### src/rtl/dmem_access_ctrl.sv
// Data memory initiator: accepts one valid/ready request, holds memread/memwrite for WAIT_CYCLES, returns a valid/ready response.
// Build option DMEM_RANGE_CHECK_EN: addresses >= MEM_DEPTH bypass memory and respond with resp_err=1.
module dmem_access_ctrl #(
    parameter int ADDR_W      = 8,
    parameter int DATA_W      = 32,
    parameter int WAIT_CYCLES = 1,
    parameter int MEM_DEPTH   = 128
) (
    input  logic              clk,
    input  logic              rst_n,
    input  logic              req_valid,
    output logic              req_ready,
    input  logic              req_write,
    input  logic [ADDR_W-1:0] req_addr,
    input  logic [DATA_W-1:0] req_wdata,
    output logic              resp_valid,
    input  logic              resp_ready,
    output logic [DATA_W-1:0] resp_rdata,
    output logic              resp_err,
    output logic              memread,
    output logic              memwrite,
    output logic [ADDR_W-1:0] address,
    output logic [DATA_W-1:0] writedata,
    input  logic [DATA_W-1:0] readdata
);
    // state  | meaning
    // IDLE   | req_ready high, no strobes, waiting for a request
    // ACCESS | memread or memwrite held with latched address/data
    // RESP   | resp_valid high, rdata/err held until resp_ready
    typedef enum logic [1:0] {IDLE, ACCESS, RESP} state_e;

    localparam logic [3:0]      CNT_LOAD = 4'(WAIT_CYCLES - 1);
    localparam logic [ADDR_W:0] DEPTH_L  = (ADDR_W + 1)'(MEM_DEPTH);
`ifdef DMEM_RANGE_CHECK_EN
    localparam bit RANGE_CHECK = 1'b1;
`else
    localparam bit RANGE_CHECK = 1'b0;
`endif

    state_e            state_q;
    logic [3:0]        cnt_q;
    logic              write_q;
    logic              req_ready_q;
    logic              resp_valid_q;
    logic [DATA_W-1:0] resp_rdata_q;
    logic              resp_err_q;
    logic              memread_q;
    logic              memwrite_q;
    logic [ADDR_W-1:0] address_q;
    logic [DATA_W-1:0] writedata_q;

    logic accept;
    logic out_of_range;

    assign accept       = req_valid && req_ready_q;
    assign out_of_range = RANGE_CHECK && ({1'b0, req_addr} >= DEPTH_L);

    always_ff @(posedge clk or negedge rst_n) begin
        if (!rst_n) begin
            state_q      <= IDLE;
            cnt_q        <= '0;
            write_q      <= 1'b0;
            req_ready_q  <= 1'b0;
            resp_valid_q <= 1'b0;
            resp_rdata_q <= '0;
            resp_err_q   <= 1'b0;
            memread_q    <= 1'b0;
            memwrite_q   <= 1'b0;
            address_q    <= '0;
            writedata_q  <= '0;
        end else begin
            case (state_q)
                IDLE: begin
                    req_ready_q <= 1'b1;
                    if (accept) begin
                        req_ready_q <= 1'b0;
                        write_q     <= req_write;
                        address_q   <= req_addr;
                        writedata_q <= req_wdata;
                        cnt_q       <= CNT_LOAD;
                        if (out_of_range) begin
                            // Rejected address never reaches the memory bank.
                            state_q      <= RESP;
                            resp_valid_q <= 1'b1;
                            resp_err_q   <= 1'b1;
                            resp_rdata_q <= '0;
                        end else begin
                            state_q    <= ACCESS;
                            memread_q  <= ~req_write;
                            memwrite_q <= req_write;
                        end
                    end
                end
                ACCESS: begin
                    if (cnt_q == 4'd0) begin
                        memread_q    <= 1'b0;
                        memwrite_q   <= 1'b0;
                        resp_valid_q <= 1'b1;
                        resp_rdata_q <= write_q ? '0 : readdata;
                        state_q      <= RESP;
                    end else begin
                        cnt_q <= cnt_q - 4'd1;
                    end
                end
                RESP: begin
                    if (resp_ready) begin
                        resp_valid_q <= 1'b0;
                        resp_err_q   <= 1'b0;
                        req_ready_q  <= 1'b1;
                        state_q      <= IDLE;
                    end
                end
                default: begin
                    state_q <= IDLE;
                end
            endcase
        end
    end

    assign req_ready  = req_ready_q;
    assign resp_valid = resp_valid_q;
    assign resp_rdata = resp_rdata_q;
    assign resp_err   = resp_err_q;
    assign memread    = memread_q;
    assign memwrite   = memwrite_q;
    assign address    = address_q;
    assign writedata  = writedata_q;

endmodule

### config.mk
export PLATFORM = asap7
export DESIGN_NAME = dmem_access_ctrl
export DESIGN_NICKNAME = d
export VERILOG_FILES = /design/src/rtl/dmem_access_ctrl.sv
export SDC_FILE = /design/constraint.sdc
export NUM_CORES = 1
export LEC_CHECK = 0
export BUFFER_PORTS_ARGS = -buffer_cell BUFx2_ASAP7_75t_R
export CELL_PAD_IN_SITES_DETAIL_PLACEMENT = 0
export CELL_PAD_IN_SITES_GLOBAL_PLACEMENT = 1
export CORE_AREA = 2.5 2.5 19.7 13.1
export CORNER = TC
export CTS_CLUSTER_SIZE = 14
export DETAILED_ROUTE_END_ITERATION = 6
export DIE_AREA = 0 0 22.2 15.6
export PLACE_DENSITY_LB_ADDON = 0.05
export SLEW_MARGIN = 20
export SYNTH_ARGS = -nofsm -noshare
export SYNTH_HDL_FRONTEND = slang
export SYNTH_SLANG_ARGS = --single-unit
### constraint.sdc
# times in ps, capacitances in fF
create_clock -name clk -period 580 [get_ports clk]
set_clock_uncertainty 5 [all_clocks]
set_input_delay 116 -clock clk [delete_from_list [all_inputs] [get_ports clk]]
set_output_delay 116 -clock clk [all_outputs]
set_load 2 [all_outputs]
==> metrics.md, run 1 <==
| Metric | Value |
|---|---|
| Clock power share | 0.125 |
| Sequential share of power | 0.379 |
| Crit end category | register |
| Net Sw Frac | 0.390 |
| Status | completed |
| Adder-cell share of the synthesized area | 0 |
| Highest cell delay on the worst timing path | 123 ps |
| Power Internal | 513 µW |
| Critical path arrival | 418 ps |
| Root buffer cell | BUFx4 |
| Placed cell count | 662 |
| P_sw | 328 µW |
| Combinational family with the most area after synthesis | compound AO/OA/AOI/OAI gates |
| Max Cap Viol | 0 |
| Grt total ovfl | 0 |
| DRT iter0 DRCs | 76 |
| Global-route usage over all layers | 0.0518 |
| Vias in the first global route | approximately 3.8k |
| Top cells by count, synth | DFFASRHQNx1, INVx1, AO21x1 |
| TritonCTS clock tree | built |
| Fin crit share | 0.628 |
| Die X | 22.2 µm |
| Initial Utilization | 0.309 |
| Startpoint Class | register |
| Total wire length | ~1500 µm |
| Hold/Removal Path Class | input port to async pin |
| # setup viols final | 0 |
| Seq/Total Area, Yosys | 0.581 |
| Synth unique cells | 25 |
| Cells after Synth | 367 |
| Clk sink count | 83 |
| Syn-to-layout area delta | 32.3% |
| Final HPWL DP | ~1100 µm |
| Crit path max-delay family | simple AND/OR/NAND/NOR gates |
| Vias/cell | 5.79 |
| Clock Latency Late Sink | roughly 65 ps |
| Synth Warn # | 1 |
| Hold_buf cts | 0 |
| WS Path Type | register to register |
| Top post-synthesis cells by area | DFFASRHQNx1, AO21x1, NOR2x1 |
| Worst path required time | 634 ps |
| Rows | 38 |
| Fmax | 2740 MHz |
| Most frequent cell after synthesis | DFFASRHQNx1 |
| Cell leakage power | approximately 46 nW |
| Synthesized flop and latch total | 83 |
| Mean post-synth cell area | 0.148 µm² |
| Nets | 676 |
| CP max-delay cell | AND4x2 |
| Detailed-router iteration count before antenna repair | 4 |
| Final non-filler cell total | 680 |
| PD cells | around 12000 nW/µm² |
| Yosys top cell area share | 0.581 |
| Compound-Gate Fraction of Synth Area | 0.154 |
| RSZ-0062 raised after global routing | no |
| Total CTS buffers | 9 |
| FFs w/ async S/R, synth | 1.00 |
| Fillers | 957 |
| Crit path cell chain | AND4x2, BUFx6f, NOR2x1, AO21x1 |
| Post-DRT Antenna Nets | 0 |
| Actual slew at the worst max-slew pin | 199 ps |
| Area of the core | about 180 µm² |
| Cell area after synthesis | 54.2 µm² |
| Xor and xnor area share after synthesis | 0 |
| Bufs on Longest Clock Path | 2 |
| Hold Violations, Final | 0 |
| Routed length per instance | 2.18 µm |
| I/O pins | 154 |
| Residual DRC count | 0 |
| Worst vdd ir | between 0.002 and 0.0025 V |
| Via count | 3938 |
| GP Congestion | 0.530 |
| Worst R2R Setup Slack | 216 ps |
| H-tree depth | 3 |
| Setup TNS | 0 ps |
| Final Critical Period | 364 ps |
| Slew headroom | 0.379 |
| Chip height | 15.6 µm |
| Layout cell share with drive strength beyond 1 | 0.359 |
| Slew Limit Fails | 0 |
| Die area | 346 µm² |
| Crit-path max FO | 43 |
| Combinational cell fraction of total power | 0.497 |
| Post-CTS Setup Inserts | 0 |
| Area leader, netlist | DFFASRHQNx1 |
| WP buf/inv | 1 |
| Top FF cell, synth | DFFASRHQNx1 |
| Ant. Diodes | 0 |
| Simple logic cell fraction of the synthesized area | 0.153 |
| Post-CTS Resized | 0 |
| Clk slew on worst S/H paths | 26 ps |
| Port Buffers | between 150 and 200 |
| First-pass GRT wire length | 2220 µm |
| Largest net degree at the start of global routing | 51 |
-- placed cells by master (no fill, tap or decap), types with 4 or more instances in the layout --
cell type | netlist | routed
AND3x1 | 34 | 34
AO21x1 | 47 | 47
AO21x2 | 30 | 30
BUFx2 | 7 | 154
BUFx4 | 0 | 9
BUFx6f | 5 | 4
DFFASRHQNx1 | 83 | 83
INVx1 | 81 | 81
NOR2x1 | 43 | 43
OAI21x1 | 4 | 4
TIEHIx1 | 1 | 83
-- through the flow --
stage | area, µm² | setup WS [ps] | power (mW) | hold slack (ps) | utilization
floorplan | 57.8 | 320 | 0.641 | 50.0 | -
global placement | 69.2 | 204 | 0.741 | 52.1 | 0.394
detailed placement | 69.5 | 202 | 0.747 | 52.6 | 0.395
CTS | 71.2 | 229 | 0.852 | 52.1 | 0.405
global route | 71.7 | 204 | 0.885 | 38.9 | 0.408
finish | 71.7 | 216 | 0.840 | 42.4 | 0.408
-- state kept, by name, summed over array words and instances, names as in the netlist --
| register | flops |
|---|---|
| resp_rdata | 32 |
| writedata | 32 |
| address | 8 |
| cnt_q | 4 |
| state_q | 2 |
| memread | 1 |
| memwrite | 1 |
| req_ready | 1 |
| resp_valid | 1 |
| write_q | 1 |
-- power groups by stage --
stage,clock network [mW],registers [mW],logic [mW]
floorplan,0,0.313,0.328
global placement,0,0.331,0.409
detailed placement,0,0.323,0.424
CTS,0.108,0.319,0.425
global route,0.114,0.323,0.448
finish,0.105,0.318,0.417
-- logic make-up (layout without fill, tap and decap cells) --
family | count (synthesis) | after routing
other | 2 | 84
buffers and inverters | 104 | 259
DFF | 83 | 83
AOI/OAI and AO/OA | 86 | 86
and+or+nand+nor | 92 | 92
-- routing by layer --
layer / share of wire / wire, µm / vias to the layer above / global-route usage
M2: 0.40 / 588 / 2116 / 0.110
M3: 0.36 / 529 / 215 / 0.0762
M1: - / - / 1516 / -
M6: 0 / 0 / 0 / 0
M4: 0.15 / 221 / 91 / 0.0443
M5: 0.098 / 145 / 0 / 0.0309
M7: 0 / 0 / - / 0
-- cell type report --
cell class | count | area, µm² | share of cell area
Tie cell | 84 | 3.67 | 0.0512
Clock inverter | 3 | 0.248 | 0.00346
Clock buffer | 13 | 1.44 | 0.0201
Tap cell | 76 | 2.22 | 0.0309
Timing Repair Buffer | 160 | 12.4 | 0.173
Multi-Input combinational cell | 178 | 16.6 | 0.232
Sequential cell | 83 | 31.5 | 0.439
Inverter | 83 | 3.66 | 0.0510
-- worst paths after layout --
path	start	to	cells past startpoint
max	state_q[1]	writedata[29]	4
min	rst_n	resp_rdata[24]	1
max reg2reg	state_q[1]	writedata[29]	4
min reg2reg	resp_valid	resp_valid	1
max in group asynchronous	rst_n	writedata[29]	3
min in group clk	resp_valid	resp_valid	1
(Power assumes the default switching activity.)
==> run 2, diff against run 1 <==
clock period = 325 ps   (was 580 ps; I/O delays follow)
==> run 2 against run 1 <==
Compared with the run above: first-iteration DRC count increased by 22%; clock-buffer cell count unchanged; critical endpoint is now address[6]; highest routed layer unchanged; critical path type unchanged; maximum frequency increased by 28%.
==> metrics.md, run 2 (same netlist as run 1, synthesis figures left out) <==
| Metric | Value |
|---|---|
| Status | completed |
| Clk slew on worst S/H paths | about 26 ps |
| GP Congestion | ~0.52 |
| Vias/cell | 5.88 |
| Critical path arrival | 340 ps |
| Cell leakage power | 45.8 nW |
| H-tree depth | 3 |
| Pre-CTS setup slack | about 54 ps |
| Final Critical Period | 286 ps |
| Rows | 38 |
| Total CTS buffers | 9 |
| Setup TNS | 0 ps |
| Vias in the first global route | 3770 |
| Root buffer cell | BUFx4 |
| Combinational cell fraction of total power | 0.503 |
| Post-CTS Setup Inserts | 0 |
| Via count | 3994 |
| R2r worst-path depth | 4 |
| Grt total ovfl | 0 |
| Post-CTS Resized | 0 |
| WS Path Type | register to register |
| Port Buffers | 152 |
| Syn-to-layout area delta | 31.7% |
| Crit end category | register |
| M3 Wirelength | 543 µm |
| CP startpoint | state_q[0] |
| Highest cell delay on the worst timing path | 87 ps |
| Layout cell share with drive strength beyond 1 | 0.358 |
| Slew headroom | 0.621 |
| Actual slew at the worst max-slew pin | about 120 ps |
| Reg2reg start | state_q[0] |
| Global-route usage over all layers | 0.0514 |
| Routed length per instance | 2.18 µm |
| Most common cell after layout, fill and taps aside | BUFx2 |
| Clk sink count | 83 |
| Ant. Diodes | 0 |
| Largest net degree at the start of global routing | 42 |
| Storage cell area | 31.5 µm² |
| Worst path required time | roughly 380 ps |
| Residual DRC count | 0 |
| # setup viols final | 0 |
| Bufs on Longest Clock Path | 2 |
| Worst R2R Setup Slack | 39 ps |
| Net Sw Frac | 0.390 |
| Worst setup margin | slightly below 40 ps |
| Wire length on M2 | 544 µm |
| Multi-input gate area | between 15 and 20 µm² |
| Startpoint Class | register |
| Total wire length | 1480 µm |
| Slew Limit Fails | 0 |
| Fin crit share | 0.879 |
| Hold_buf cts | 0 |
| DRT iter0 DRCs | 93 |
| Hold Violations, Final | 0 |
| RR Endpoint | address[6] |
| TritonCTS clock tree | built |
| Fmax | 3500 MHz |
| Clock Latency Late Sink | 64 ps |
| Most frequent cells in the layout | BUFx2, DFFASRHQNx1, TIEHIx1, INVx1, AO21x1 |
| CP max-delay cell | DFFASRHQNx1 |
| Uppermost routed layer | M5 |
| Post-DRT Antenna Nets | 0 |
| Area of the core | 176 µm² |
| Power Internal | 914 µW |
| Detailed-router iteration count before antenna repair | 4 |
| P_sw | just under 600 µW |
| I/O pins | 154 |
| Initial Utilization | 0.309 |
| Fillers | 964 |
| Crit-path max FO | 41 |
| Crit path cell chain | AND4x2, BUFx6f, NOR2x1, AO21x1 |
| Final HPWL DP | around 1100 µm |
| Worst vdd ir | 0.00406 V |
| Power, Total | 1.50 mW |
| Sequential share of power | 0.372 |
| RSZ-0062 raised after global routing | no |
| M4 routed WL | 250 µm |
| Die area | approximately 350 µm² |
| First-pass GRT wire length | ~2200 µm |
| Clock power share | 0.125 |
| Max Cap Viol | 0 |
| Chip height | 15.6 µm |
| Hold/Removal Path Class | input port to async pin |
| PD cells | 21000 nW/µm² |
| Die X | 22.2 µm |
| Nets | 675 |
## run 2: changes by cell type in the layout (fill, tap and decap cells not counted)
cell and change:
BUFx10 +1, BUFx12 -1, BUFx16f -1, INVx3 +1
INVx4 -2, INVx5 +1
## run 2: cell type report
type	count	share of cell area
Sequential cell	83	0.441
Multi-Input combinational cell	178	0.233
Clock buffer	13	0.0202
Clock inverter	3	0.00347
Tap cell	76	0.0311
Timing Repair Buffer	159	0.169
Tie cell	84	0.0515
Inverter	83	0.0513
## run 2: how the worst max path moves through the flow
| stage | endpoint | slack, ps | cells after the start |
|---|---|---|---|
| 6_report | address[6] | 39 | 4 |
| 5_1_grt | address[6] | 30 | 4 |
| 4_1_cts | address[6] | 51 | 4 |
| 3_5_place_dp | writedata[3] | 54 | 4 |
| 3_3_place_gp | writedata[8] | 60 | 4 |
| 2_1_floorplan | resp_rdata[10] | 82 | 5 |
## run 2: per-layer routing
metal	vias up	global-route usage
M1	1514	-
M2	2129	0.104
M3	250	0.0779
M4	101	0.0458
M5	0	0.0321
M6	0	0
M7	-	0
## run 2: metrics by stage
step / cells / utilization / instance area (µm²) / hold slack [ps]
2_1_floorplan: 449 / - / 57.8 / 38.8
3_3_place_gp: 663 / 0.397 / 69.7 / 53.3
3_5_place_dp: 663 / 0.397 / 69.7 / 52.9
4_1_cts: 679 / 0.406 / 71.4 / 2.96
5_1_grt: 679 / 0.406 / 71.4 / 1.02
6_report: 679 / 0.406 / 71.4 / 1.39
## run 2: power by group through the flow
stage,Combinational (mW),Clock (mW),Sequential (mW)
final,0.753,0.187,0.558
after global routing,0.805,0.203,0.567
after CTS,0.769,0.194,0.559
after detailed placement,0.766,0,0.566
after global placement,0.764,0,0.567
after floorplan,0.585,0,0.558
## run 2: critical path, delay by kind of cell, from the launching register on
kind,cells,cell delay (ps)
DFF,1,87
AOI/OAI and AO/OA,1,25
and+or+nand+nor,2,94
buffers and inverters,1,45
